### config.mk
export PLATFORM = ihp-sg13g2
export DESIGN_NAME = issue_sched
export DESIGN_NICKNAME = d
export VERILOG_FILES = /design/src/rtl/issue_sched.sv
export SDC_FILE = /design/constraint.sdc
export NUM_CORES = 1
export LEC_CHECK = 0
export BUFFER_PORTS_ARGS = -buffer_cell sg13g2_buf_2
export CAP_MARGIN = 20
export CORE_AREA = 18 18 81 84
export DETAILED_ROUTE_END_ITERATION = 12
export DIE_AREA = 0 0 99 102
export HOLD_SLACK_MARGIN = 0.08
export PLACE_DENSITY = 0.49
export RECOVER_POWER = 50
export SLEW_MARGIN = 25
export SYNTH_ARGS = -nofsm -noshare
export SYNTH_HDL_FRONTEND = slang
export SYNTH_SLANG_ARGS = --single-unit
### constraint.sdc
create_clock -name clock -period 2.6 [get_ports clock]
set_clock_uncertainty 0.1 [all_clocks]
set_input_delay 0.26 -clock clock [delete_from_list [all_inputs] [get_ports clock]]
set_output_delay 0.26 -clock clock [all_outputs]
set_load 0.005 [all_outputs]
### src/rtl/issue_sched.sv
`default_nettype none
// ============================================================================
// Module   : issue_sched
// Brief    : Issue scheduler for ALU, multiplier and memory ports with a
//            multiplier occupancy counter. Define ISSUE_SCHED_RR_EN for
//            round-robin arbitration; the default is fixed lowest-index priority.
// Revision : 1.0 - initial release
// ============================================================================
module issue_sched #(
    parameter int RS_SZ    = 5,
    parameter int MULT_LAT = 4
) (
    input  logic                       clock,
    input  logic                       reset_n,
    input  logic [RS_SZ-1:0]           req_valid,
    input  logic [RS_SZ-1:0][1:0]      req_fu,
    input  logic                       mem_ready,
    input  logic                       flush,
    output logic                       alu_gnt,
    output logic                       mult_gnt,
    output logic                       mem_gnt,
    output logic [$clog2(RS_SZ)-1:0]   alu_idx,
    output logic [$clog2(RS_SZ)-1:0]   mult_idx,
    output logic [$clog2(RS_SZ)-1:0]   mem_idx,
    output logic                       mult_busy,
    output logic                       mult_done,
    output logic [$clog2(RS_SZ)-1:0]   mult_done_idx
);

    localparam int                 c_IDX_W    = $clog2(RS_SZ);
    localparam int                 c_CNT_W    = 4;
    localparam logic [1:0]         c_FU_ALU   = 2'd0;
    localparam logic [1:0]         c_FU_MULT  = 2'd1;
    localparam logic [1:0]         c_FU_LOAD  = 2'd2;
    localparam logic [1:0]         c_FU_STORE = 2'd3;

    // Returns {found, index}: first requester at or above ptr, else the
    // lowest-index requester (wrap-around search).
    function automatic logic [c_IDX_W:0] f_pick(
        input logic [RS_SZ-1:0]   req,
        input logic [c_IDX_W-1:0] ptr
    );
        logic               hi_found;
        logic               any_found;
        logic [c_IDX_W-1:0] hi_idx;
        logic [c_IDX_W-1:0] any_idx;
        hi_found  = 1'b0;
        any_found = 1'b0;
        hi_idx    = '0;
        any_idx   = '0;
        for (int i = RS_SZ - 1; i >= 0; i--) begin
            if (req[c_IDX_W'(i)]) begin
                any_found = 1'b1;
                any_idx   = c_IDX_W'(i);
                if (c_IDX_W'(i) >= ptr) begin
                    hi_found = 1'b1;
                    hi_idx   = c_IDX_W'(i);
                end
            end
        end
        return hi_found ? {1'b1, hi_idx} : {any_found, any_idx};
    endfunction

    logic [RS_SZ-1:0]   w_alu_req;
    logic [RS_SZ-1:0]   w_mult_req;
    logic [RS_SZ-1:0]   w_mem_req;
    logic [c_IDX_W-1:0] w_alu_ptr;
    logic [c_IDX_W-1:0] w_mult_ptr;
    logic [c_IDX_W-1:0] w_mem_ptr;
    logic [c_IDX_W:0]   w_alu_pick;
    logic [c_IDX_W:0]   w_mult_pick;
    logic [c_IDX_W:0]   w_mem_pick;

    logic [c_CNT_W-1:0] r_mult_cnt;
    logic [c_IDX_W-1:0] r_mult_tag;
    logic               r_mult_done;
    logic [c_IDX_W-1:0] r_mult_done_idx;

    // Each entry carries exactly one FU class, so the three request sets are
    // disjoint and no entry can be granted twice in a cycle.
    for (genvar g = 0; g < RS_SZ; g++) begin : g_req
        assign w_alu_req[g]  = req_valid[g] && (req_fu[g] == c_FU_ALU);
        assign w_mult_req[g] = req_valid[g] && (req_fu[g] == c_FU_MULT);
        assign w_mem_req[g]  = req_valid[g] &&
                               ((req_fu[g] == c_FU_LOAD) || (req_fu[g] == c_FU_STORE));
    end

`ifdef ISSUE_SCHED_RR_EN
    localparam logic [c_IDX_W-1:0] c_LAST_IDX = c_IDX_W'(RS_SZ - 1);

    logic [c_IDX_W-1:0] r_alu_ptr;
    logic [c_IDX_W-1:0] r_mult_ptr;
    logic [c_IDX_W-1:0] r_mem_ptr;

    function automatic logic [c_IDX_W-1:0] f_next(input logic [c_IDX_W-1:0] idx);
        return (idx == c_LAST_IDX) ? '0 : idx + 1'b1;
    endfunction

    always_ff @(posedge clock or negedge reset_n) begin
        if (!reset_n) begin
            r_alu_ptr  <= '0;
            r_mult_ptr <= '0;
            r_mem_ptr  <= '0;
        end else begin
            if (alu_gnt)  r_alu_ptr  <= f_next(alu_idx);
            if (mult_gnt) r_mult_ptr <= f_next(mult_idx);
            if (mem_gnt)  r_mem_ptr  <= f_next(mem_idx);
        end
    end

    assign w_alu_ptr  = r_alu_ptr;
    assign w_mult_ptr = r_mult_ptr;
    assign w_mem_ptr  = r_mem_ptr;
`else
    assign w_alu_ptr  = '0;
    assign w_mult_ptr = '0;
    assign w_mem_ptr  = '0;
`endif

    assign w_alu_pick  = f_pick(w_alu_req,  w_alu_ptr);
    assign w_mult_pick = f_pick(w_mult_req, w_mult_ptr);
    assign w_mem_pick  = f_pick(w_mem_req,  w_mem_ptr);

    assign alu_gnt  = !flush && w_alu_pick[c_IDX_W];
    assign mult_gnt = !flush && !mult_busy && w_mult_pick[c_IDX_W];
    assign mem_gnt  = !flush && mem_ready && w_mem_pick[c_IDX_W];

    assign alu_idx  = alu_gnt  ? w_alu_pick[c_IDX_W-1:0]  : '0;
    assign mult_idx = mult_gnt ? w_mult_pick[c_IDX_W-1:0] : '0;
    assign mem_idx  = mem_gnt  ? w_mem_pick[c_IDX_W-1:0]  : '0;

    // Completion fires off the 1->0 step; a flush in that same cycle cancels it.
    always_ff @(posedge clock or negedge reset_n) begin
        if (!reset_n) begin
            r_mult_cnt      <= '0;
            r_mult_tag      <= '0;
            r_mult_done     <= 1'b0;
            r_mult_done_idx <= '0;
        end else begin
            if (flush)
                r_mult_cnt <= '0;
            else if (mult_gnt)
                r_mult_cnt <= c_CNT_W'(MULT_LAT);
            else if (r_mult_cnt != '0)
                r_mult_cnt <= r_mult_cnt - 1'b1;

            if (mult_gnt)
                r_mult_tag <= mult_idx;

            r_mult_done <= !flush && (r_mult_cnt == c_CNT_W'(1));
            if (!flush && (r_mult_cnt == c_CNT_W'(1)))
                r_mult_done_idx <= r_mult_tag;
        end
    end

    assign mult_busy     = (r_mult_cnt != '0);
    assign mult_done     = r_mult_done;
    assign mult_done_idx = r_mult_done_idx;

endmodule
`default_nettype wire

==> run metrics, run 1 <==
Non-Filler Instances 104; top-count cell post-synth dfrbpq_1; width of the die 99 um; DRC Markers 0; crit path kind reg -> out; Metal2 usage 8.322%; register area share after synthesis 42.49%; Max Cap Viol 0; Worst Hold Class reg -> reg; Layout area overhead 26.57%; Synth Instances 71; CTS H-tree depth 1; Worst setup SP type flip-flop; Fin Setup TNS 0 ns; RSZ-0062 raised after global routing false; Core Footprint 4010 um^2; min cycle time layout 1.605 ns; Crit path arrival time 1.24 ns; global routing usage on Metal3 5.871%; yosys warns 1; remaining antenna violation count 0; tap cells 0; Slew headroom 86.09%; wire length on Metal2 1.094 mm; gr busiest metal Metal2; IO Pins 36; fillers 290; max-fanout violation count 0; Placed Cells 100; drt pass-1 iters 4; DPL Wire Length 1.994 mm; clock root buffer buf_2; total CTS buffers 3; Finished Core Util 32.76%; Crit. End Element output pin; number of I/O port buffers 28; top_reg_cell synth dfrbpq_1; CTS tree built; nets 124; Yosys cell types 21; post_cts resized 0; pre-CTS WS 1.199 ns; Synth Area per Inst 14.62 um^2; clock insertion delay at the later pin of the skew report 0.15 ns; clock sink count 9; initial antenna violation count 0; # diodes 0; GPL Wtd Cong 0.5585; setup violators final 0; top-area cell type share of the netlist area 42.49%; Vias 550; Fmax achieved 623.2 MHz; Metal3 Wirelength 1.179 mm; Die Span Y 102 um; largest net degree at the start of global routing 7; Max Root-Sink Buffers 2; total length of routed Metal4 wires 50 um; DRT iter0 DRCs 20; Cell Area, Synth 1038 um^2; worst path cell trace nor4_1, nand3b_1, nor2_1, buf_2; first-pass GRT wire length 3.765 mm; Metal4 usage 0%; clock-pin slew on the worst setup and hold paths 0.05 ns; GRT Total Usage 3.494%; maximum VDD drop 416.4 uV; actual slew at the worst max-slew pin 0.3488 ns; Setup Fix Bufs, Post-CTS 0; Slew Limit Fails 0; die area 10,100 um^2; Std-Cell Rows 17; vias per std cell 5.288; most area-consuming cells after synthesis dfrbpq_1 42%, mux2_1 7.0%, nand3b_1 6.1%, nor3_1 6.1%, a21oi_1 4.4%; initial core utilization 25.88%; Final period util 61.72%; CP max stage cell nor4_1; R2R cell count 3; Crit path required time 2.24 ns; critical path fanouts, max 6; number of global-route vias before repair 583; Leakage 169.2 nW; Hold Path Cell Cnt 2; Fin. Hold Viols 0; cell taking the most area after synthesis dfrbpq_1; drt total wl 2.323 mm; WL per Instance 22.34 um; grt total ovfl 0; Final WS setup 0.9954 ns; PD cells 340.9 nW/um^2; # hold bufs at CTS 0; share of cells above drive strength 1 25.96%; commonest cells in the netlist 9 x dfrbpq_1, 7 x inv_1, 7 x nor3_1; number of synthesized register bits 9; status complete, no violations; max incr delay on CP 0.34 ns
-- final cells by class --
class	count	area (um^2)	area share [%]
tie cells	4	29.03	2.210
flip-flops and latches	9	440.9	33.56
clock inverters	1	5.443	0.4144
multi-input cells	50	511.7	38.95
clock buffers	3	27.22	2.072
repair buffers	30	261.3	19.89
inverters	7	38.10	2.901
-- through the flow --
| step | total power, mW | hold slack (ns) | cell area [um^2] |
|---|---|---|---|
| 2_1_floorplan | 0.3496 | 0.1827 | 1060 |
| 3_3_place_gp | 0.4059 | 0.2035 | 1299 |
| 3_5_place_dp | 0.4097 | 0.2053 | 1299 |
| 4_1_cts | 0.4627 | 0.1887 | 1332 |
| 5_1_grt | 0.4827 | 0.2248 | 1314 |
| 6_report | 0.4478 | 0.2086 | 1314 |
-- final timing paths --
kind / slack, ns / end / start
worst max-delay path: 1.0 / mult_idx[1] / r_mult_cnt[0]$_DFFE_PN0P_
worst min-delay path: 0.21 / r_mult_cnt[3]$_DFFE_PN0P_ / r_mult_cnt[3]$_DFFE_PN0P_
worst max register to register: 1.32 / r_mult_tag[1]$_DFFE_PN0P_ / r_mult_cnt[0]$_DFFE_PN0P_
worst min register to register: 0.21 / r_mult_cnt[3]$_DFFE_PN0P_ / r_mult_cnt[3]$_DFFE_PN0P_
max in group asynchronous: 1.93 / r_mult_cnt[3]$_DFFE_PN0P_ / reset_n
min in group asynchronous: 0.23 / r_mult_cnt[0]$_DFFE_PN0P_ / reset_n
-- metal layers --
metal | part of all wire [%] | vias up
Metal4 | 2.2 | 0
Metal1 | - | 310
Metal5 | 0 | -
Metal2 | 47 | 231
Metal3 | 51 | 9
-- placed cells by master (no fill, tap or decap) --
| cell type | instances |
|---|---|
| mux2_1 | 4 |
| xor2_1 | 1 |
| nand4_1 | 1 |
| or2_1 | 1 |
| tielo | 4 |
| and2_1 | 3 |
| nor2b_1 | 4 |
| nor4_1 | 2 |
| a22oi_1 | 4 |
| dfrbpq_1 | 9 |
| buf_2 | 27 |
| nand3b_1 | 5 |
| nand3_1 | 1 |
| o21ai_1 | 2 |
| nand2_1 | 5 |
| nor2_1 | 3 |
| inv_1 | 8 |
| nor3_1 | 7 |
| nand2b_1 | 2 |
| buf_1 | 6 |
| a21oi_1 | 5 |
-- state kept, by name, indices dropped and copies added, names as in the netlist --
register	cells
r_mult_cnt	4
mult_done_idx	2
r_mult_tag	2
mult_done	1
-- power by group --
group	total, mW	internal [mW]	switching (mW)
combinational	0.119	0.0655	0.0538
clock	0.0529	0.0240	0.0287
sequential	0.276	0.251	0.0242
-- logic make-up (layout without fill, tap and decap cells) --
| kind of cell | after synthesis | in the layout | synth area share (%) |
|---|---|---|---|
| XOR/XNOR | 1 | 1 | 1.399 |
| AND/OR/NAND/NOR | 34 | 34 | 31.65 |
| multiplexers | 4 | 4 | 6.994 |
| flip-flops | 9 | 9 | 42.49 |
| AO/OA/AOI/OAI | 11 | 11 | 10.30 |
| other | 1 | 4 | 0.6994 |
| buffers and inverters | 11 | 41 | 6.469 |
-- critical path: cells and delay by family, from the launching register on --
| kind | cells | cell delay, ns |
|---|---|---|
| AND/OR/NAND/NOR | 3 | 0.76 |
| buffers and inverters | 1 | 0.10 |
| flip-flops | 1 | 0.24 |
No activity file was read; power rests on OpenSTA's default activity.
==> run 2, diff against run 1 <==
--- a/config.mk
+++ b/config.mk
@@ -11,7 +11,7 @@
 export DETAILED_ROUTE_END_ITERATION = 12
 export DIE_AREA = 0 0 99 102
 export HOLD_SLACK_MARGIN = 0.08
-export PLACE_DENSITY = 0.49
+export PLACE_DENSITY = 0.51
 export RECOVER_POWER = 50
 export SLEW_MARGIN = 25
 export SYNTH_ARGS = -nofsm -noshare
==> constraint.sdc (replaced) <==
create_clock -name clock -period 1.45 [get_ports clock]
set_clock_uncertainty 0.1 [all_clocks]
set_input_delay 0.145 -clock clock [delete_from_list [all_inputs] [get_ports clock]]
set_output_delay 0.145 -clock clock [all_outputs]
set_load 0.005 [all_outputs]
==> run metrics, run 2 (synthesis results as in run 1) <==
status complete, no violations; Final period util 86.81%; commonest cells after routing, fill and taps aside 25 x buf_2, 9 x dfrbpq_1, 8 x inv_1, 8 x buf_1, 7 x nor3_1; clock-pin slew on the worst setup and hold paths 0.05 ns (about the same); Std-Cell Rows 17 (unchanged); Final WS setup 0.1912 ns (-0.8041 ns); setup violators final 0 (unchanged); CP max stage cell dfrbpq_1; critical path fanouts, max 6 (unchanged); IO Pins 36 (unchanged); Core Footprint 4010 um^2 (unchanged); first-pass GRT wire length 3.722 mm (-1.1%); hold slack 0.1674 ns (-0.04118 ns); # diodes 0 (unchanged); share of cells above drive strength 1 25.47% (-0.49 points); largest net degree at the start of global routing 9 (+2); number of I/O port buffers 28 (unchanged); Crit. End Element output pin; CTS H-tree depth 1 (unchanged); vias per std cell 5.123 (-3.1%); CTS tree built; clock root buffer buf_2; Fmax achieved 794.4 MHz; switching part of the total power 23.53% (-0.29 points); post_cts resized 0 (unchanged); initial antenna violation count 0 (unchanged); Sw Pwr 0.1920 mW (+80%); worst r2r dst r_mult_tag[1]$_DFFE_PN0P_; WL per Instance 21.39 um (-4.3%); min cycle time layout 1.259 ns; drt pass-1 iters 4 (unchanged); Fin. Hold Viols 0 (unchanged); PD cells 603.7 nW/um^2 (+77%); number of global-route vias before repair 621 (+6.5%); commonest non-fill, non-tap cell in the layout buf_2; Max Root-Sink Buffers 2 (unchanged); Largest register FFs 4 (unchanged); Crit path required time 1.21 ns (-1.03 ns); die area 10,100 um^2 (unchanged); nets 126 (+1.6%); actual slew at the worst max-slew pin 0.2377 ns (-0.1111 ns); Crit path arrival time 1.01 ns (-0.23 ns); Flop pwr share 60.8% (-0.8 points); clock insertion delay at the later pin of the skew report 0.16 ns (about the same); DPL Wire Length 1.954 mm (-2.0%); worst setup path end mult_idx[0]; Layout area overhead 30.24%; Worst setup SP type flip-flop; DRC Markers 0 (unchanged); worst path cell trace nor4_2, nand3b_1, buf_4, nor2b_1, buf_2; max incr delay on CP 0.24 ns (-0.10 ns); Worst Hold Class in -> reg; RSZ-0062 raised after global routing false; remaining antenna violation count 0 (unchanged); Fin Setup TNS 0 ns (unchanged); crit path kind reg -> out; tap cells 0 (unchanged); pre-CTS WS 0.2752 ns (-0.9237 ns); R2R cell count 4 (+1); clock sink count 9 (unchanged); Finished Core Util 33.71% (+0.95 points); GRT Total Usage 3.390% (-0.10 points); Leakage 167.5 nW (-1.0%); Vias 543 (-1.3%); Largest Register r_mult_cnt; Int Pwr 0.6239 mW (+83%); Slew headroom 90.52% (+4.4 points); initial core utilization 25.88% (unchanged); grt total ovfl 0 (unchanged); max-fanout violation count 0 (unchanged); R2R Path Start r_mult_cnt[0]$_DFFE_PN0P_; Slew Limit Fails 0 (unchanged); Combinational Power Share 27.6% (+1.0 points); GPL Wtd Cong 0.5603 (+0.32%); drt total wl 2.267 mm (-2.4%); DRT iter0 DRCs 12 (-40%); total CTS buffers 3 (unchanged); maximum VDD drop 630.7 uV (+51%); width of the die 99 um (unchanged); Max Cap Viol 0 (unchanged); R2R setup slack 0.40 ns (-0.92 ns); crit path launch r_mult_cnt[0]$_DFFE_PN0P_; Die Span Y 102 um (unchanged); clock power share 11.6% (-0.2 points)
run 2: changes by cell type in the layout (fill, tap and decap cells not counted), sizes merged:
cell,change
buf,+1
dlygate4sd3,+1
run 2: how the worst min path moves through the flow:
stage,from,to,slack (ns),cells past startpoint
final,flush,r_mult_cnt[2]$_DFFE_PN0P_,0.17,3
after global routing,req_fu[0],r_mult_tag[0]$_DFFE_PN0P_,0.18,3
after CTS,flush,r_mult_cnt[2]$_DFFE_PN0P_,0.17,3
after detailed placement,reset_n,mult_done$_DFF_PN0_,0.21,1
after global placement,r_mult_cnt[3]$_DFFE_PN0P_,r_mult_cnt[3]$_DFFE_PN0P_,0.20,2
after floorplan,flush,r_mult_cnt[2]$_DFFE_PN0P_,0.1,1
run 2: routing by layer:
layer,up-vias,wire length (um),global-route usage [%]
Metal2,228,1135,7.851
Metal4,0,3,0
Metal5,-,0,0
Metal3,2,1128,5.871
Metal1,313,-,-
run 2: area by class of cell:
class	instances	area (um^2)
tie	4	29.03
inverter	7	38.10
timing repair buffer	32	288.5
sequential	9	440.9
multi-input combinational	50	522.5
fill	290	2658
clock buffer	3	27.22
clock inverter	1	5.443
run 2: stage by stage:
stage	cell area (um^2)	instances	power [mW]
after CTS	1348	105	0.8245
final	1352	106	0.8160
after global routing	1352	106	0.8760
after global placement	1299	100	0.7258
after detailed placement	1299	100	0.7305
after floorplan	1060	74	0.6269
run 2: worst max-delay path, delay by kind of cell, from the launching register on:
family,cells,cell delay (ns)
buf+inv,2,0.18
flops,1,0.24
simple gates,3,0.43
run 2: power by group through the flow:
stage / registers (mW) / logic, mW / clock network (mW)
after floorplan: 0.492 / 0.135 / 0
after global placement: 0.502 / 0.224 / 0
after detailed placement: 0.503 / 0.228 / 0
after CTS: 0.497 / 0.230 / 0.0976
after global routing: 0.509 / 0.258 / 0.109
final: 0.496 / 0.226 / 0.0945
run 2: timing repair:
| action | 4_1_cts | 5_1_grt |
|---|---|---|
| endpoints found under the setup margin | 0 | 2 |
| setup buffers | 0 | 1 |
| endpoints found under the hold margin | 1 | 0 |
| hold buffers | 1 | 0 |
==> run 3, diff against run 2 <==
--- a/config.mk
+++ b/config.mk
@@ -7,13 +7,15 @@
 export LEC_CHECK = 0
 export BUFFER_PORTS_ARGS = -buffer_cell sg13g2_buf_2
 export CAP_MARGIN = 20
+export CELL_PAD_IN_SITES_DETAIL_PLACEMENT = 1
+export CELL_PAD_IN_SITES_GLOBAL_PLACEMENT = 1
 export CORE_AREA = 18 18 81 84
 export DETAILED_ROUTE_END_ITERATION = 12
 export DIE_AREA = 0 0 99 102
 export HOLD_SLACK_MARGIN = 0.08
-export PLACE_DENSITY = 0.51
+export PLACE_DENSITY = 0.67
 export RECOVER_POWER = 50
-export SLEW_MARGIN = 25
+export SLEW_MARGIN = 10
 export SYNTH_ARGS = -nofsm -noshare
 export SYNTH_HDL_FRONTEND = slang
 export SYNTH_SLANG_ARGS = --single-unit
==> run metrics, run 3 (synthesis results as in run 1) <==
WL per Instance 23.12 um (+8.1%); Fin. Hold Viols 0 (unchanged); width of the die 99 um (unchanged); setup violators final 0 (unchanged); initial core utilization 25.88% (unchanged); share of cells above drive strength 1 26.17% (+0.70 points); R2R cell count 5 (+1); Crit path required time 1.21 ns (about the same); commonest cells after routing, fill and taps aside 26 x buf_2, 9 x dfrbpq_1, 8 x inv_1, 8 x buf_1, 7 x nor3_1; Crit path arrival time 1.03 ns (+0.02 ns); remaining antenna violation count 0 (unchanged); Core Footprint 4010 um^2 (unchanged); clock-pin slew on the worst setup and hold paths 0.05 ns (about the same); CTS tree built; critical path fanouts, max 6 (unchanged); Worst setup SP type flip-flop; Vias 562 (+3.5%); actual slew at the worst max-slew pin 0.2203 ns (-0.01739 ns); DRC Markers 0 (unchanged); Fin Setup TNS 0 ns (unchanged); grt total ovfl 0 (unchanged); initial antenna violation count 0 (unchanged); first-pass GRT wire length 3.873 mm (+4.1%); # diodes 0 (unchanged); number of I/O port buffers 28 (unchanged); Hold Path End r_mult_cnt[2]$_DFFE_PN0P_; R2R Path Start r_mult_cnt[0]$_DFFE_PN0P_; total CTS buffers 3 (unchanged); commonest non-fill, non-tap cell in the layout buf_2; Die Span Y 102 um (unchanged); DRT iter0 DRCs 16 (+4); tap cells 0 (unchanged); Max Cap Viol 0 (unchanged); DPL Wire Length 2.147 mm (+9.9%); Slew Limit Fails 0 (unchanged); maximum VDD drop 2416 uV (+280%); nets 127 (+0.79%); Worst Hold Class in -> reg; Final period util 87.73% (+0.92 points); Std-Cell Rows 17 (unchanged); die area 10,100 um^2 (unchanged); Slew headroom 91.21% (+0.69 points); drt pass-1 iters 4 (unchanged); IO Pins 36 (unchanged); fillers 316 (+9.0%); Leakage 159.4 nW (-4.8%); vias per std cell 5.252 (+2.5%); crit path kind reg -> out; Multi-input gate area 522.5 um^2 (unchanged); Fmax achieved 786.1 MHz (-1.1%); RSZ-0062 raised after global routing false; clock insertion delay at the later pin of the skew report 0.16 ns (about the same); Max Root-Sink Buffers 2 (unchanged); CTS H-tree depth 1 (unchanged); hold_sp flush; Crit. End Element output pin; Largest Register r_mult_cnt; clock root buffer buf_2; Hold Path Cell Cnt 3 (unchanged); number of global-route vias before repair 604 (-2.7%); Layout area overhead 31.12%; register area 440.9 um^2 (unchanged); clock sink count 9 (unchanged); R2R setup slack 0.32 ns (-0.08 ns); Design Area, Final 1361 um^2 (+0.67%); max-fanout violation count 0 (unchanged); PD cells 603.6 nW/um^2 (about the same); worst r2r dst r_mult_tag[0]$_DFFE_PN0P_; GPL Wtd Cong 0.5745 (+2.5%); post_cts resized 0 (unchanged); min cycle time layout 1.272 ns (+0.01340 ns); drt total wl 2.474 mm (+9.1%); GRT Total Usage 3.640% (+0.25 points); Largest register FFs 4 (unchanged); status complete, no violations; largest net degree at the start of global routing 7 (-2); Pwr Total 0.8214 mW (+0.66%); DP Area 1299 um^2 (unchanged)
run 3: cell count changes in the layout (fill, tap and decap cells not counted):
cell,before,now
buf_2,25,26
run 3: layout make-up:
cell class	count	share of cell area (%)
clock inverters	1	0.4000
repair buffers	33	21.87
inverters	7	2.800
tie cells	4	2.133
multi-input cells	50	38.40
clock buffers	3	2.000
flip-flops and latches	9	32.40
run 3: timing repair:
action                                 4_1_cts  5_1_grt
endpoints found under the hold margin        0        1
setup buffers                                0        2
hold buffers                                 0        1
setup endpoints to repair                    0        3
run 3: per-stage QoR:
stage / instances / setup slack [ns] / util, % / hold slack, ns
finish: 107 / 0.1778 / 33.94 / 0.1711
global route: 107 / 0.04677 / 33.94 / 0.1974
CTS: 104 / 0.05018 / 33.21 / 0.09219
detailed placement: 100 / 0.2502 / 32.40 / 0.2069
global placement: 100 / 0.2581 / 32.40 / 0.2020
floorplan: 74 / 0.4425 / - / 0.09772
run 3: power breakdown:
part	total, mW	internal, mW	switching [mW]
logic	0.230	0.132	0.0986
registers	0.496	0.451	0.0449
clock network	0.0952	0.0431	0.0520
run 3: layer usage:
metal	vias up	routed length, um	global-route usage, %
Metal5	-	0	0
Metal3	11	1187	6.094
Metal2	234	1238	8.651
Metal4	0	48	0.04701
Metal1	317	-	-
run 3: worst max path at each step:
stage	start	end
2_1_floorplan	r_mult_cnt[0]$_DFFE_PN0P_	r_mult_tag[0]$_DFFE_PN0P_
3_3_place_gp	r_mult_cnt[0]$_DFFE_PN0P_	mult_idx[1]
3_5_place_dp	r_mult_cnt[0]$_DFFE_PN0P_	mult_idx[0]
4_1_cts	r_mult_cnt[0]$_DFFE_PN0P_	mult_idx[0]
5_1_grt	r_mult_cnt[0]$_DFFE_PN0P_	mult_idx[1]
6_report	r_mult_cnt[0]$_DFFE_PN0P_	mult_idx[1]
run 3: critical path: stages (launching register included):
cell      delay [ns]
dfrbpq_1        0.24
nor4_2          0.24
nand3b_1        0.13
buf_4           0.10
nor2_1          0.06
buf_2           0.09
